**config.mk**
```make
export PLATFORM = asap7
export DESIGN_NAME = sccb_config_seq_flat
export DESIGN_NICKNAME = d
export VERILOG_FILES = /design/src/rtl/sccb_config_seq_if.sv /design/src/rtl/sccb_config_seq.sv /design/src/flat_wrapper.sv
export SDC_FILE = /design/constraint.sdc
export NUM_CORES = 1
export LEC_CHECK = 0
export BUFFER_PORTS_ARGS = -buffer_cell BUFx4_ASAP7_75t_R
export CAP_MARGIN = 20
export CORE_ASPECT_RATIO = 1.4
export CORE_MARGIN = 1
export CORE_UTILIZATION = 60
export CORNER = TC
export CTS_BUF_LIST = BUFx16f_ASAP7_75t_R
export DETAILED_ROUTE_END_ITERATION = 12
export PLACE_DENSITY = 0.94
export SLEW_MARGIN = 5
export SYNTH_ARGS = -nofsm -noshare
export SYNTH_HDL_FRONTEND = slang
export SYNTH_SLANG_ARGS = --single-unit
```
**constraint.sdc**
```tcl
# times in ps, capacitances in fF
create_clock -name i_clk -period 720 [get_ports i_clk]
set_clock_uncertainty 10 [all_clocks]
set_input_delay 72 -clock i_clk [delete_from_list [all_inputs] [get_ports i_clk]]
set_output_delay 72 -clock i_clk [all_outputs]
set_load 10 [all_outputs]
```
**src/rtl/sccb_config_seq_if.sv**
```systemverilog
// Bus bundle between the SCCB config sequencer, its register table ROM and
// the SCCB byte master. Member names are as seen from the sequencer.
interface sccb_config_seq_if #(
  parameter int ADDR_W = 8
);
  logic [ADDR_W-1:0] o_rom_addr;
  logic [15:0]       i_rom_data;
  logic              o_i2c_start;
  logic              o_i2c_stop;
  logic [7:0]        o_i2c_wr_byte;
  logic              i_i2c_tx_done;
  logic              i_i2c_ack;

  modport master (
    output o_rom_addr, o_i2c_start, o_i2c_stop, o_i2c_wr_byte,
    input  i_rom_data, i_i2c_tx_done, i_i2c_ack
  );

  modport slave (
    input  o_rom_addr, o_i2c_start, o_i2c_stop, o_i2c_wr_byte,
    output i_rom_data, i_i2c_tx_done, i_i2c_ack
  );
endinterface

```
**src/rtl/sccb_config_seq.sv**
```systemverilog
// SCCB register-programming sequencer. Walks a {reg, data} table and issues
// one 3-byte write (DEV_ADDR, reg, data) per entry; 16'hFFF0 inserts a
// DELAY_MS pause, 16'hFFFF ends the table.
// Optional feature macro: SCCB_RETRY_EN -- re-issue a NACKed entry up to
// MAX_RETRY times before flagging an error.
module sccb_config_seq #(
  parameter int         IP_CLK_FREQ = 50000000,
  parameter logic [7:0] DEV_ADDR    = 8'h42,
  parameter int         DELAY_MS    = 10,
  parameter int         GAP_CYCLES  = 1000,
  parameter int         ADDR_W      = 8,
  parameter int         MAX_RETRY   = 3
) (
  input  logic                i_clk,
  input  logic                i_rstn,
  input  logic                i_start,
  sccb_config_seq_if.master   bus,
  output logic                o_busy,
  output logic                o_done,
  output logic                o_nack_err,
  output logic [ADDR_W-1:0]   o_err_addr
);

  localparam int DLY_CYC = DELAY_MS * (IP_CLK_FREQ / 1000);
  localparam int DLY_W   = (DLY_CYC > 0) ? $clog2(DLY_CYC + 1) : 1;
  localparam int GAP_W   = (GAP_CYCLES > 0) ? $clog2(GAP_CYCLES + 1) : 1;
  localparam logic [DLY_W-1:0] DLY_LAST = (DLY_CYC > 0) ? DLY_W'(DLY_CYC - 1) : '0;
  localparam logic [GAP_W-1:0] GAP_LAST = (GAP_CYCLES > 0) ? GAP_W'(GAP_CYCLES - 1) : '0;

  typedef enum logic [3:0] {
    S_IDLE, S_FETCH, S_DECODE, S_START, S_ADDR,
    S_DATA, S_LAST, S_GAP, S_DELAY, S_DONE
  } state_t;

  state_t            state_q, state_d;
  logic [ADDR_W-1:0] addr_q, addr_d, eaddr_q, eaddr_d;
  logic              start_q, start_d, stop_q, stop_d;
  logic [7:0]        byte_q, byte_d, reg_q, dat_q;
  logic              busy_q, busy_d, done_q, done_d, nerr_q, nerr_d;
  logic [GAP_W-1:0]  gcnt_q, gcnt_d;
  logic [DLY_W-1:0]  dcnt_q, dcnt_d;
  logic              nack_now, hold_addr, td, ack;

`ifdef SCCB_RETRY_EN
  localparam int RTY_W = (MAX_RETRY > 0) ? $clog2(MAX_RETRY + 1) : 1;
  localparam logic [RTY_W-1:0] RTY_MAX = RTY_W'(MAX_RETRY);
  logic [RTY_W-1:0] rcnt_q, rcnt_d;
  logic             enack_q, enack_d, redo_q, redo_d;
  assign hold_addr = redo_q;
`else
  assign hold_addr = 1'b0;
`endif

  assign td  = bus.i_i2c_tx_done;
  assign ack = bus.i_i2c_ack;

  assign bus.o_rom_addr    = addr_q;
  assign bus.o_i2c_start   = start_q;
  assign bus.o_i2c_stop    = stop_q;
  assign bus.o_i2c_wr_byte = byte_q;
  assign o_busy            = busy_q;
  assign o_done            = done_q;
  assign o_nack_err        = nerr_q;
  assign o_err_addr        = eaddr_q;

  // State, control and output registers; everything clears on reset.
  always_ff @(posedge i_clk) begin
    if (!i_rstn) begin
      state_q <= S_IDLE;
      addr_q  <= '0;
      eaddr_q <= '0;
      start_q <= 1'b0;
      stop_q  <= 1'b0;
      byte_q  <= '0;
      busy_q  <= 1'b0;
      done_q  <= 1'b0;
      nerr_q  <= 1'b0;
      gcnt_q  <= '0;
      dcnt_q  <= '0;
`ifdef SCCB_RETRY_EN
      rcnt_q  <= '0;
      enack_q <= 1'b0;
      redo_q  <= 1'b0;
`endif
    end else begin
      state_q <= state_d;
      addr_q  <= addr_d;
      eaddr_q <= eaddr_d;
      start_q <= start_d;
      stop_q  <= stop_d;
      byte_q  <= byte_d;
      busy_q  <= busy_d;
      done_q  <= done_d;
      nerr_q  <= nerr_d;
      gcnt_q  <= gcnt_d;
      dcnt_q  <= dcnt_d;
`ifdef SCCB_RETRY_EN
      rcnt_q  <= rcnt_d;
      enack_q <= enack_d;
      redo_q  <= redo_d;
`endif
    end
  end

  // Latch the reg/data bytes of the entry being decoded (data path, no reset).
  always_ff @(posedge i_clk) begin
    if (state_q == S_DECODE) begin
      reg_q <= bus.i_rom_data[15:8];
      dat_q <= bus.i_rom_data[7:0];
    end
  end

  // Next-state and output logic; each byte is staged before its tx_done.
  always_comb begin
    state_d  = state_q;
    addr_d   = addr_q;
    eaddr_d  = eaddr_q;
    start_d  = start_q;
    stop_d   = stop_q;
    byte_d   = byte_q;
    busy_d   = busy_q;
    done_d   = done_q;
    nerr_d   = nerr_q;
    gcnt_d   = gcnt_q;
    dcnt_d   = dcnt_q;
    nack_now = 1'b0;
`ifdef SCCB_RETRY_EN
    rcnt_d   = rcnt_q;
    enack_d  = enack_q;
    redo_d   = redo_q;
`endif
    case (state_q)
      S_IDLE: if (i_start) begin
        busy_d  = 1'b1;
        done_d  = 1'b0;
        nerr_d  = 1'b0;
        eaddr_d = '0;
        addr_d  = '0;
        state_d = S_FETCH;
      end
      S_FETCH: state_d = S_DECODE;
      S_DECODE: begin
        if (bus.i_rom_data == 16'hFFFF) begin
          state_d = S_DONE;
        end else if (bus.i_rom_data == 16'hFFF0) begin
          dcnt_d  = '0;
          state_d = S_DELAY;
        end else begin
          start_d = 1'b1;
          byte_d  = DEV_ADDR;
          state_d = S_START;
        end
      end
      S_START: begin
        start_d = 1'b0;
        byte_d  = reg_q;
        state_d = S_ADDR;
      end
      S_ADDR: if (td) begin
        byte_d   = dat_q;
        nack_now = ack;
        state_d  = S_DATA;
      end
      S_DATA: if (td) begin
        stop_d   = 1'b1;
        nack_now = ack;
        state_d  = S_LAST;
      end
      S_LAST: if (td) begin
        stop_d   = 1'b0;
        nack_now = ack;
        gcnt_d   = '0;
        state_d  = S_GAP;
      end
      S_GAP: begin
        if (gcnt_q == GAP_LAST) begin
          if (!hold_addr) addr_d = addr_q + 1'b1;
          state_d = S_FETCH;
        end else begin
          gcnt_d = gcnt_q + 1'b1;
        end
      end
      S_DELAY: begin
        if (dcnt_q == DLY_LAST) begin
          addr_d  = addr_q + 1'b1;
          state_d = S_FETCH;
        end else begin
          dcnt_d = dcnt_q + 1'b1;
        end
      end
      S_DONE: begin
        done_d  = 1'b1;
        busy_d  = 1'b0;
        state_d = S_IDLE;
      end
      default: state_d = S_IDLE;
    endcase
`ifdef SCCB_RETRY_EN
    // A NACK anywhere in the entry is judged once the 3rd byte completes.
    if (state_q == S_DECODE) enack_d = 1'b0;
    if (nack_now) enack_d = 1'b1;
    if (state_q == S_LAST && td && (enack_q || ack)) begin
      if (rcnt_q < RTY_MAX) begin
        rcnt_d = rcnt_q + 1'b1;
        redo_d = 1'b1;
      end else if (!nerr_q) begin
        nerr_d  = 1'b1;
        eaddr_d = addr_q;
      end
    end
    if (state_q == S_GAP && gcnt_q == GAP_LAST) begin
      redo_d = 1'b0;
      if (!redo_q) rcnt_d = '0;
    end
`else
    if (nack_now && !nerr_q) begin
      nerr_d  = 1'b1;
      eaddr_d = addr_q;
    end
`endif
  end

endmodule

```
**src/flat_wrapper.sv**
```systemverilog
// flat-port wrapper written by rule: the top's interface ports become plain ports
module sccb_config_seq_flat 
#(
  parameter int         IP_CLK_FREQ = 50000000,
  parameter logic [7:0] DEV_ADDR    = 8'h42,
  parameter int         DELAY_MS    = 10,
  parameter int         GAP_CYCLES  = 1000,
  parameter int         ADDR_W      = 8,
  parameter int         MAX_RETRY   = 3
)
  (i_clk, i_rstn, i_start, o_busy, o_done, o_nack_err, o_err_addr, bus_o_rom_addr, bus_o_i2c_start, bus_o_i2c_stop, bus_o_i2c_wr_byte, bus_i_rom_data, bus_i_i2c_tx_done, bus_i_i2c_ack);
  sccb_config_seq_if #(.ADDR_W(ADDR_W)) bus_i ();
  input  logic i_clk;
  input  logic i_rstn;
  input  logic i_start;
  output logic o_busy;
  output logic o_done;
  output logic o_nack_err;
  output logic [ADDR_W-1:0] o_err_addr;
  output wire logic [$bits(bus_i.o_rom_addr)-1:0] bus_o_rom_addr;
  output wire logic [$bits(bus_i.o_i2c_start)-1:0] bus_o_i2c_start;
  output wire logic [$bits(bus_i.o_i2c_stop)-1:0] bus_o_i2c_stop;
  output wire logic [$bits(bus_i.o_i2c_wr_byte)-1:0] bus_o_i2c_wr_byte;
  input wire logic [$bits(bus_i.i_rom_data)-1:0] bus_i_rom_data;
  input wire logic [$bits(bus_i.i_i2c_tx_done)-1:0] bus_i_i2c_tx_done;
  input wire logic [$bits(bus_i.i_i2c_ack)-1:0] bus_i_i2c_ack;
  assign bus_o_rom_addr = bus_i.o_rom_addr;
  assign bus_o_i2c_start = bus_i.o_i2c_start;
  assign bus_o_i2c_stop = bus_i.o_i2c_stop;
  assign bus_o_i2c_wr_byte = bus_i.o_i2c_wr_byte;
  assign bus_i.i_rom_data = bus_i_rom_data;
  assign bus_i.i_i2c_tx_done = bus_i_i2c_tx_done;
  assign bus_i.i_i2c_ack = bus_i_i2c_ack;
  sccb_config_seq #(.IP_CLK_FREQ(IP_CLK_FREQ), .DEV_ADDR(DEV_ADDR), .DELAY_MS(DELAY_MS), .GAP_CYCLES(GAP_CYCLES), .ADDR_W(ADDR_W), .MAX_RETRY(MAX_RETRY)) u_core (.i_clk(i_clk), .i_rstn(i_rstn), .i_start(i_start), .bus(bus_i), .o_busy(o_busy), .o_done(o_done), .o_nack_err(o_nack_err), .o_err_addr(o_err_addr));
endmodule
```
==> results_tabular.tex, run 1 <==
\begin{tabular}{lr}
\hline
Metric & Value \\
\hline
\multicolumn{2}{l}{\textbf{Job}} \\
Max capacitance violation total & 0 \\
\multicolumn{2}{l}{\textbf{Timing}} \\
Relative slew margins & 39.1\% \\
Tightest Pin Transition & 195 ps \\
Sum Neg Setup Slack & 0 ps \\
Max Clock Freq & 2310 MHz \\
Post-route fraction of the period consumed by the critical path & 60.2\% \\
Max Transition Viols Final & 0 \\
Setup repair after global routing missed its margin & false \\
Hold Violations, Final & 0 \\
Min Clock Period, post-route & 434 ps \\
Count of final setup violators & 0 \\
\multicolumn{2}{l}{\textbf{CTS}} \\
Cts bufs inserted & 9 \\
Number of post-CTS setup repair buffers & 0 \\
Number of hold buffers added after CTS & 0 \\
Maximum level of the CTS H-tree & 3 \\
Clock slew at the register clock pins of the worst setup and hold paths & 12 ps \\
Clock root buffer & BUFx16f\_ASAP7\_75t\_R \\
Maximum buffer depth of the clock tree & 2 \\
Post\_cts resized & 0 \\
CTS tree & done \\
Total clock sinks & 78 \\
Clock network latency to the later pin of the worst-skew pair & 48 ps \\
\multicolumn{2}{l}{\textbf{Critical path}} \\
Register-to-register setup slack & 286 ps \\
Biggest cell delay along the critical path & 90 ps \\
Crit path max-delay family & simple AND/OR/NAND/NOR gates \\
Type of element capturing the critical path & register \\
Max FO, Critical Path & 23 \\
Worst flop-to-flop path endpoint & u\_core.dcnt\_q[9]\$\_SDFFE\_PN0P\_ \\
Critical path type & reg2reg \\
Bufs and invs on worst path & 1 \\
Critical path data required time & 737 ps \\
Worst path arrival time & 450 ps \\
Number of cells on the worst reg-to-reg path & 5 \\
Crit Reg-Reg Startpoint & u\_core.state\_q[3]\$\_SDFFE\_PN0P\_ \\
Slowest stage cell on the critical path & DFFHQNx1\_ASAP7\_75t\_R \\
Cell count along the critical path & 5 \\
CP cell instances & INVx1, AND4x1, AOI22x1, OR4x1, AOI211x1 \\
Startpoint type of the worst setup path & register \\
\multicolumn{2}{l}{\textbf{Routing}} \\
Drt initial violations & 85 \\
Detail Route Antenna Nets & 0 \\
Total number of vias & 4,575 \\
DRC violations left & 0 \\
Wire length per cell after detailed routing & 1.91 um \\
Routed wire length & 1170 um \\
Via-per-instance ratio & 7.45 \\
DRT Pass-1 Iters & 3 \\
\multicolumn{2}{l}{\textbf{GRT}} \\
Global routing M3 resource utilization & 22.2\% \\
Overflow after GRT & 0 \\
Global-route track usage on M2 & 19.9\% \\
Global-route layer with the greatest usage & M3 \\
Via count of the first global-routing pass & 4,230 \\
Global routing usage on M4 & 3.19\% \\
First-pass GRT wire length & 1910 um \\
Pin count of the biggest net entering global routing & 49 \\
All-Layer GR Usage & 10.0\% \\
\multicolumn{2}{l}{\textbf{Placement}} \\
Detail Placement HPWL & 830 um \\
Placed Cells & 598 \\
Port-buffer cells & 49 \\
Routability Congestion & 0.545 \\
Placed standard-cell area & 65.3 um2 \\
\multicolumn{2}{l}{\textbf{Pwr}} \\
Proportion of power drawn by the clock network & 30.8\% \\
Share of total power in sequential cells & 39.8\% \\
Int Power & 318 uW \\
Combinational group share of total power & 29.3\% \\
Pwr Density & 6920 mW/mm2 \\
Overall power & 476 uW \\
IR drop worst, VDD & 0.00234 V \\
Leakage power figure & 65.0 nW \\
Switching power summed over all nets & 157 uW \\
Net switching share of the total power & 33.0\% \\
\multicolumn{2}{l}{\textbf{Logic synthesis}} \\
Register bit count reported by yosys & 78 \\
Number of nets in the synthesized netlist & 507 \\
Post-synthesis async set-or-reset flop share & 0\% \\
Post-Synthesis Cell Area & 59.5 um2 \\
Sequential share of the synthesized area & 38.2\% \\
Synth warn & 1 \\
Average footprint of a synthesized cell & 0.122 um2 \\
Post-synth cell types & 31 \\
Dominant synthesized flop cell & DFFHQNx1\_ASAP7\_75t\_R \\
Cell count after synthesis & 486 \\
\multicolumn{2}{l}{\textbf{Cells and area}} \\
Number of cells in the finished layout apart from fillers & 614 \\
Net total in the final layout & 544 \\
Fraction of final layout cells sized beyond drive strength 1 & 25.0\% \\
Most frequent cells in the layout & DFFHQNx1\_ASAP7\_75t\_R, INVx1\_ASAP7\_75t\_R, BUFx4\_ASAP7\_75t\_R \\
Post-route cell area & 68.7 um2 \\
Most common cell after layout, fill and taps aside & DFFHQNx1\_ASAP7\_75t\_R \\
Relative area change from synthesis to final layout & 15.5\% \\
Number of inserted diodes & 0 \\
Number of fill cells in the layout & 466 \\
\multicolumn{2}{l}{\textbf{Die}} \\
Die footprint & 144 um2 \\
Overall die height & 13.8 um \\
Number of core rows & 43 \\
I/O pin total & 50 \\
Initial core utilization & 61.2\% \\
Die X-Extent & 10.4 um \\
CORE AREA & 97.2 um2 \\
\multicolumn{2}{l}{\textbf{Hold path}} \\
Hold path endpoint & u\_core.reg\_q[7]\$\_DFFE\_PP\_ \\
Path class of the lowest-slack min-delay path & in2reg \\
Startpoint of the most critical hold path & bus\_i\_rom\_data[15] \\
Number of cells on the worst hold path & 2 \\
\multicolumn{2}{l}{\textbf{Status}} \\
Outcome & finished clean \\
\hline
\end{tabular}
state kept, by name, summed over array words and instances, names as in the netlist:
| signal | count |
|---|---|
| u_core.bus.o_i2c_stop | 1 |
| u_core.o_nack_err | 1 |
| u_core.o_err_addr | 8 |
| u_core.state_q | 4 |
| u_core.reg_q | 8 |
| u_core.o_busy | 1 |
| u_core.bus.o_rom_addr | 8 |
| u_core.dcnt_q | 19 |
| u_core.bus.o_i2c_wr_byte | 8 |
| u_core.bus.o_i2c_start | 1 |
| u_core.gcnt_q | 10 |
| u_core.dat_q | 8 |
| u_core.o_done | 1 |
routing by layer:
layer / share of wire (%) / wire, um
M7: 0 / 0
M6: 0 / 0
M5: 2.5 / 29
M4: 9.1 / 107
M3: 54 / 637
M2: 34 / 397
Yosys cell counts, drive strengths merged (2+ instances only):
| cell | count | area share (%) |
|---|---|---|
| AND5 | 3 | 0.59 |
| AO22 | 2 | 0.44 |
| AOI22 | 2 | 0.49 |
| NOR2 | 37 | 5.4 |
| OA211 | 16 | 3.1 |
| NAND2 | 22 | 3.2 |
| AND2 | 16 | 2.4 |
| NOR3 | 2 | 0.54 |
| AND3 | 19 | 2.8 |
| AO32 | 11 | 2.2 |
| OR5 | 6 | 1.2 |
| AO21 | 46 | 6.8 |
| BUF | 24 | 3.0 |
| OAI21 | 12 | 2.4 |
| NAND3 | 2 | 0.54 |
| INV | 67 | 4.9 |
| OR4 | 23 | 3.9 |
| AO211 | 2 | 0.78 |
| AOI21 | 8 | 1.6 |
| DFFHQN | 78 | 38 |
| OA21 | 20 | 3.4 |
| AND4 | 18 | 3.1 |
| OAI22 | 8 | 2.0 |
| OR3 | 28 | 4.1 |
| XNOR2 | 3 | 0.83 |
| OR2 | 8 | 1.2 |
cell type report:
| type | instances | area [um2] | area share, % |
|---|---|---|---|
| clock inverters | 7 | 0.525 | 0.764 |
| well taps | 86 | 2.51 | 3.65 |
| multi-input cells | 317 | 32.0 | 46.6 |
| repair buffers | 50 | 5.09 | 7.40 |
| clock buffers | 9 | 2.89 | 4.20 |
| inverters | 67 | 2.93 | 4.26 |
| flip-flops and latches | 78 | 22.7 | 33.1 |
metrics by stage:
stage / setup WS [ps] / hold slack (ps) / utilization (%)
after global placement: 309 / 51.8 / 67.2
after detailed placement: 298 / 52.4 / 67.2
after global routing: 271 / 43.7 / 70.7
after CTS: 294 / 43.4 / 70.7
after floorplan: 396 / 49.4 / -
final: 286 / 43.8 / 70.7
cell families (layout without fill, tap and decap cells):
| kind of cell | Yosys count | after routing | share of synthesized area [%] |
|---|---|---|---|
| compound gates | 129 | 129 | 23.8 |
| xor+xnor | 4 | 4 | 1.10 |
| buf+inv | 91 | 133 | 7.94 |
| flops | 78 | 78 | 38.2 |
| simple gates | 184 | 184 | 29.0 |
how the worst max path moves through the flow:
stage	slack (ps)	startpoint	to
after global placement	309	u_core.state_q[3]$_SDFFE_PN0P_	u_core.dcnt_q[2]$_SDFFE_PN0P_
after detailed placement	298	u_core.state_q[3]$_SDFFE_PN0P_	u_core.dcnt_q[2]$_SDFFE_PN0P_
after global routing	271	u_core.state_q[3]$_SDFFE_PN0P_	u_core.dcnt_q[9]$_SDFFE_PN0P_
final	286	u_core.state_q[3]$_SDFFE_PN0P_	u_core.dcnt_q[9]$_SDFFE_PN0P_
after CTS	294	u_core.state_q[3]$_SDFFE_PN0P_	u_core.dcnt_q[9]$_SDFFE_PN0P_
after floorplan	396	u_core.dcnt_q[4]$_SDFFE_PN0P_	u_core.dcnt_q[2]$_SDFFE_PN0P_
power by group through the flow:
stage                     clock network (mW)  registers [mW]  logic [mW]
after floorplan                            0           0.187       0.123
after global placement                     0           0.192       0.136
after detailed placement                   0           0.192       0.138
after CTS                              0.147           0.189       0.139
after global routing                   0.151           0.191       0.145
final                                  0.147           0.189       0.140
Note: power is estimated with default switching activity, not from simulation.
==> run 2, diff against run 1 <==
CORE_UTILIZATION = 59   (was 60)
PLACE_DENSITY = 0.93   (was 0.94)
clock period = 400 ps   (was 720 ps; I/O delays follow)
==> run 2 against run 1 <==
Compared with the run above:
- flip-flop and latch count unchanged
- clock-buffer cell count is the same
- via count is 2.6% lower
- setup slack worse by 240 ps
- die area increased by 1.4%
- global-route usage fell by 0.34 points
- register-to-register slack got worse by 240 ps
- hold slack got worse by 31 ps
- final cell count rose by 0.81%
- critical endpoint is now u_core.dcnt_q[2]$_SDFFE_PN0P_
==> results_tabular.tex, run 2 (synthesis gave the netlist of run 1 again) <==
\begin{tabular}{lr}
\hline
Metric & Value \\
\hline
\multicolumn{2}{l}{\textbf{Cells and area}} \\
Largest registers & u\_core.dcnt\_q (19), u\_core.gcnt\_q (10) \\
Net total in the final layout & 549 \\
Area of all sequential standard cells & 22.7 um2 \\
Number of fill cells in the layout & 469 \\
Most common cell after layout, fill and taps aside & DFFHQNx1\_ASAP7\_75t\_R \\
Largest Register & u\_core.dcnt\_q \\
Area taken by multi-input logic gates & 32.0 um2 \\
Most frequent cells in the layout & DFFHQNx1\_ASAP7\_75t\_R, INVx1\_ASAP7\_75t\_R, BUFx4\_ASAP7\_75t\_R \\
Flip-flop count of the largest register after layout & 19 \\
Number of inserted diodes & 0 \\
Relative area change from synthesis to final layout & 16.0\% \\
Fraction of final layout cells sized beyond drive strength 1 & 25.1\% \\
\multicolumn{2}{l}{\textbf{Placement}} \\
Port-buffer cells & 49 \\
Routability Congestion & 0.581 \\
Detail Placement HPWL & 839 um \\
\multicolumn{2}{l}{\textbf{Pwr}} \\
Overall power & 849 uW \\
Int Power & 573 uW \\
Net switching share of the total power & 32.5\% \\
Switching power summed over all nets & 276 uW \\
Share of total power in sequential cells & 40.1\% \\
Proportion of power drawn by the clock network & 30.1\% \\
Combinational group share of total power & 29.8\% \\
Pwr Density & 12,300 mW/mm2 \\
Leakage power figure & 65.7 nW \\
IR drop worst, VDD & 0.00444 V \\
\multicolumn{2}{l}{\textbf{Critical path}} \\
Type of element capturing the critical path & register \\
Worst path arrival time & 381 ps \\
Number of cells on the worst reg-to-reg path & 6 \\
CP cell instances & OR5x1, OR4x1, AOI22x1, BUFx3, AO32x1, AND2x2 \\
Worst flop-to-flop path endpoint & u\_core.dcnt\_q[2]\$\_SDFFE\_PN0P\_ \\
Max FO, Critical Path & 23 \\
Startpoint type of the worst setup path & register \\
Crit Reg-Reg Startpoint & u\_core.dcnt\_q[4]\$\_SDFFE\_PN0P\_ \\
Biggest cell delay along the critical path & 76 ps \\
Register-to-register setup slack & 44 ps \\
Critical path type & reg2reg \\
Slowest stage cell on the critical path & OR5x1\_ASAP7\_75t\_R \\
Critical path data required time & 425 ps \\
\multicolumn{2}{l}{\textbf{Timing}} \\
Sum Neg Setup Slack & 0 ps \\
Max Clock Freq & 2810 MHz \\
Min Clock Period, post-route & 356 ps \\
Count of final setup violators & 0 \\
Setup repair after global routing missed its margin & false \\
Hold Violations, Final & 0 \\
Tightest Pin Transition & 163 ps \\
Post-route fraction of the period consumed by the critical path & 89.0\% \\
Max Transition Viols Final & 0 \\
Relative slew margins & 49.1\% \\
\multicolumn{2}{l}{\textbf{Die}} \\
Die footprint & 146 um2 \\
Initial core utilization & 60.9\% \\
CORE AREA & 97.8 um2 \\
Overall die height & 13.9 um \\
Number of core rows & 43 \\
Die X-Extent & 10.5 um \\
I/O pin total & 50 \\
\multicolumn{2}{l}{\textbf{CTS}} \\
Total clock sinks & 78 \\
Clock slew at the register clock pins of the worst setup and hold paths & 11 ps \\
Post\_cts resized & 0 \\
Maximum buffer depth of the clock tree & 2 \\
Maximum level of the CTS H-tree & 3 \\
CTS tree & done \\
Number of post-CTS setup repair buffers & 0 \\
Number of hold buffers added after CTS & 0 \\
Clock network latency to the later pin of the worst-skew pair & 48 ps \\
Cts bufs inserted & 9 \\
Clock root buffer & BUFx16f\_ASAP7\_75t\_R \\
\multicolumn{2}{l}{\textbf{Routing}} \\
Routed wire length & 1130 um \\
Via-per-instance ratio & 7.20 \\
DRC violations left & 0 \\
DR WL M3 & 629 um \\
Wire length per cell after detailed routing & 1.83 um \\
Detail Route Antenna Nets & 0 \\
DRT Pass-1 Iters & 4 \\
M2 Wirelength & 376 um \\
Total number of vias & 4,455 \\
Length of routed M4 wiring & 90 um \\
Drt initial violations & 80 \\
\multicolumn{2}{l}{\textbf{Hold path}} \\
Startpoint of the most critical hold path & bus\_i\_rom\_data[14] \\
Number of cells on the worst hold path & 2 \\
Path class of the lowest-slack min-delay path & in2reg \\
Hold path endpoint & u\_core.reg\_q[6]\$\_DFFE\_PP\_ \\
\multicolumn{2}{l}{\textbf{GRT}} \\
All-Layer GR Usage & 9.67\% \\
Via count of the first global-routing pass & 4,332 \\
Pin count of the biggest net entering global routing & 49 \\
First-pass GRT wire length & 1870 um \\
Overflow after GRT & 0 \\
\multicolumn{2}{l}{\textbf{Job}} \\
Max capacitance violation total & 0 \\
\multicolumn{2}{l}{\textbf{Status}} \\
Outcome & finished clean \\
\hline
\end{tabular}
==> run 2: worst max-delay path by stage <==
stage / start / to / slack (ps) / depth (start not counted)
floorplan: u_core.dcnt_q[4]$_SDFFE_PN0P_ / u_core.dcnt_q[2]$_SDFFE_PN0P_ / 76 / 8
global placement: u_core.dcnt_q[3]$_SDFFE_PN0P_ / u_core.dcnt_q[2]$_SDFFE_PN0P_ / 48 / 6
detailed placement: u_core.dcnt_q[3]$_SDFFE_PN0P_ / u_core.dcnt_q[2]$_SDFFE_PN0P_ / 43 / 6
CTS: u_core.dcnt_q[4]$_SDFFE_PN0P_ / u_core.dcnt_q[2]$_SDFFE_PN0P_ / 46 / 6
global route: u_core.dcnt_q[4]$_SDFFE_PN0P_ / u_core.dcnt_q[2]$_SDFFE_PN0P_ / 33 / 6
finish: u_core.dcnt_q[4]$_SDFFE_PN0P_ / u_core.dcnt_q[2]$_SDFFE_PN0P_ / 44 / 6
==> run 2: final cells by class <==
cell class                 count  area share (%)
clock inverter                 7           0.612
inverter                      67            4.24
clock buffer                   9            4.18
sequential                    78            32.9
multi-input combinational    317            46.4
tap                           86            3.63
timing repair buffer          55            8.00
==> run 2: worst max-delay path: cells and delay by family, from the launching register on <==
family | cells | cell delay (ps)
simple gates | 3 | 163
flops | 1 | 62
compound gates | 2 | 60
buf+inv | 1 | 45
==> run 2: layer usage <==
layer,GRT usage [%],up-vias,part of all wire (%)
M1,-,1795,-
M2,18.5,2365,33
M3,22.0,249,55
M4,2.66,46,7.9
M5,3.51,0,3.4
M6,0,0,0
M7,0,-,0
==> run 2: power groups by stage <==
stage / Sequential [mW] / Combinational [mW] / Clock (mW)
after global placement: 0.345 / 0.249 / 0
final: 0.340 / 0.253 / 0.255
after detailed placement: 0.345 / 0.252 / 0
after CTS: 0.341 / 0.253 / 0.256
after floorplan: 0.336 / 0.222 / 0
after global routing: 0.342 / 0.264 / 0.264
==> run 2: through the flow <==
step | hold slack (ps) | cell area (um2) | util [%] | worst slack (ps) | cells
floorplan | 38.2 | 59.5 | - | 75.8 | 486
global placement | 54.4 | 65.8 | 67.2 | 47.6 | 603
detailed placement | 55.1 | 65.8 | 67.2 | 43.1 | 603
CTS | 11.8 | 69.1 | 70.6 | 46.1 | 619
global route | 10.9 | 69.1 | 70.6 | 33.2 | 619
finish | 12.8 | 69.1 | 70.6 | 43.9 | 619
==> run 3, diff against run 2 <==
==> constraint.sdc (replaced) <==
# times in ps, capacitances in fF
create_clock -name i_clk -period 400 [get_ports i_clk]
set_clock_uncertainty 10 [all_clocks]
set_input_delay 60 -clock i_clk [delete_from_list [all_inputs] [get_ports i_clk]]
set_output_delay 60 -clock i_clk [all_outputs]
set_load 10 [all_outputs]
==> run 3 against run 2 <==
Compared with the run above:
- via count fell by 1.0%
- wire length fell by 1.9%
- register-to-register slack got worse by 3 ps
- die area did not move
- critical endpoint is now u_core.dcnt_q[17]$_SDFFE_PN0P_
- largest cell class unchanged
==> results_tabular.tex, run 3 (synthesis gave the netlist of run 1 again) <==
\begin{tabular}{lr}
\hline
Metric & Value \\
\hline
\multicolumn{2}{l}{\textbf{Critical path}} \\
Register-to-register setup slack & 41 ps \\
Critical path type & reg2reg \\
Max FO, Critical Path & 23 \\
Critical path data required time & 424 ps \\
Worst path arrival time & 383 ps \\
Type of element capturing the critical path & register \\
Startpoint type of the worst setup path & register \\
\multicolumn{2}{l}{\textbf{Die}} \\
Initial core utilization & 60.9\% \\
CORE AREA & 97.8 um2 \\
Overall die height & 13.9 um \\
Number of core rows & 43 \\
Die footprint & 146 um2 \\
Die X-Extent & 10.5 um \\
I/O pin total & 50 \\
\multicolumn{2}{l}{\textbf{Cells and area}} \\
Flip-flop count of the largest register after layout & 19 \\
Most frequent cells in the layout & DFFHQNx1\_ASAP7\_75t\_R, INVx1\_ASAP7\_75t\_R, BUFx4\_ASAP7\_75t\_R \\
Largest registers & u\_core.dcnt\_q (19), u\_core.gcnt\_q (10) \\
Relative area change from synthesis to final layout & 17.0\% \\
Post-route cell area & 69.6 um2 \\
Number of inserted diodes & 0 \\
Final core occ & 71.2\% \\
Most common cell after layout, fill and taps aside & DFFHQNx1\_ASAP7\_75t\_R \\
Largest Register & u\_core.dcnt\_q \\
Net total in the final layout & 548 \\
Fraction of final layout cells sized beyond drive strength 1 & 25.6\% \\
\multicolumn{2}{l}{\textbf{Timing}} \\
Post-route fraction of the period consumed by the critical path & 89.8\% \\
Min Clock Period, post-route & 359 ps \\
Setup repair after global routing missed its margin & false \\
Worst hold slack after final layout & 31.7 ps \\
Tightest Pin Transition & 139 ps \\
Sum Neg Setup Slack & 0 ps \\
Max Clock Freq & 2780 MHz \\
Count of final setup violators & 0 \\
Max Transition Viols Final & 0 \\
Hold Violations, Final & 0 \\
Relative slew margins & 56.4\% \\
\multicolumn{2}{l}{\textbf{CTS}} \\
Post\_cts resized & 0 \\
Number of post-CTS setup repair buffers & 0 \\
Maximum level of the CTS H-tree & 3 \\
Cts bufs inserted & 9 \\
Clock network latency to the later pin of the worst-skew pair & 48 ps \\
Clock root buffer & BUFx16f\_ASAP7\_75t\_R \\
Clock slew at the register clock pins of the worst setup and hold paths & 12 ps \\
Maximum buffer depth of the clock tree & 2 \\
Number of hold buffers added after CTS & 0 \\
CTS tree & done \\
Total clock sinks & 78 \\
\multicolumn{2}{l}{\textbf{Routing}} \\
Drt initial violations & 129 \\
DRT Pass-1 Iters & 4 \\
Wire length per cell after detailed routing & 1.80 um \\
Total number of vias & 4,410 \\
Detail Route Antenna Nets & 0 \\
Routed wire length & 1110 um \\
DRC violations left & 0 \\
Via-per-instance ratio & 7.14 \\
\multicolumn{2}{l}{\textbf{Pwr}} \\
Overall power & 875 uW \\
Leakage power figure & 66.4 nW \\
Pwr Density & 12,600 mW/mm2 \\
IR drop worst, VDD & 0.00517 V \\
\multicolumn{2}{l}{\textbf{GRT}} \\
Pin count of the biggest net entering global routing & 49 \\
All-Layer GR Usage & 9.55\% \\
Via count of the first global-routing pass & 4,148 \\
First-pass GRT wire length & 1840 um \\
Overflow after GRT & 0 \\
\multicolumn{2}{l}{\textbf{Placement}} \\
Detail Placement HPWL & 810 um \\
Port-buffer cells & 49 \\
Placed standard-cell area & 65.7 um2 \\
Routability Congestion & 0.575 \\
\multicolumn{2}{l}{\textbf{Status}} \\
Outcome & finished clean \\
\multicolumn{2}{l}{\textbf{Hold path}} \\
Path class of the lowest-slack min-delay path & in2reg \\
\multicolumn{2}{l}{\textbf{Job}} \\
Max capacitance violation total & 0 \\
\hline
\end{tabular}
run 3: layout make-up:
type / count / area (um2)
fillers: 469 / 28.2
well taps: 86 / 2.51
multi-input cells: 317 / 32.0
inverters: 67 / 2.93
clock inverters: 6 / 0.700
clock buffers: 10 / 3.21
repair buffers: 54 / 5.50
flip-flops and latches: 78 / 22.7
run 3: layer usage:
layer	routed length, um	GRT usage [%]
M2	386	18.9
M4	78	3.08
M6	0	0
M5	25	2.74
M7	0	0
M3	621	21.4
run 3: worst paths after layout:
| check | cells after the start | to | from |
|---|---|---|---|
| max | 6 | u_core.dcnt_q[17]$_SDFFE_PN0P_ | u_core.dcnt_q[3]$_SDFFE_PN0P_ |
| min reg2reg | 1 | u_core.dcnt_q[8]$_SDFFE_PN0P_ | u_core.dcnt_q[8]$_SDFFE_PN0P_ |
| max reg2reg | 6 | u_core.dcnt_q[17]$_SDFFE_PN0P_ | u_core.dcnt_q[3]$_SDFFE_PN0P_ |
| min | 2 | u_core.dat_q[7]$_DFFE_PP_ | bus_i_rom_data[7] |
run 3: worst max-delay path: stages, from the launching register on:
cell                  delay [ps]
DFFHQNx1_ASAP7_75t_R          62
OR5x1_ASAP7_75t_R             75
OR4x1_ASAP7_75t_R             65
AOI22x1_ASAP7_75t_R           23
BUFx3_ASAP7_75t_R             41
OA21x2_ASAP7_75t_R            36
OA21x2_ASAP7_75t_R            21
run 3: per-stage QoR:
step / setup slack (ps) / std cells
global placement: 49.4 / 602
detailed placement: 43.8 / 602
CTS: 47.8 / 618
finish: 40.8 / 618
floorplan: 75.8 / 486
global route: 34.1 / 618
run 3: where the power goes:
group,switching [mW],total (mW),internal (mW)
Sequential,0.0394,0.342,0.303
Combinational,0.140,0.251,0.111
Clock,0.104,0.282,0.178
Total,0.284,0.875,0.591
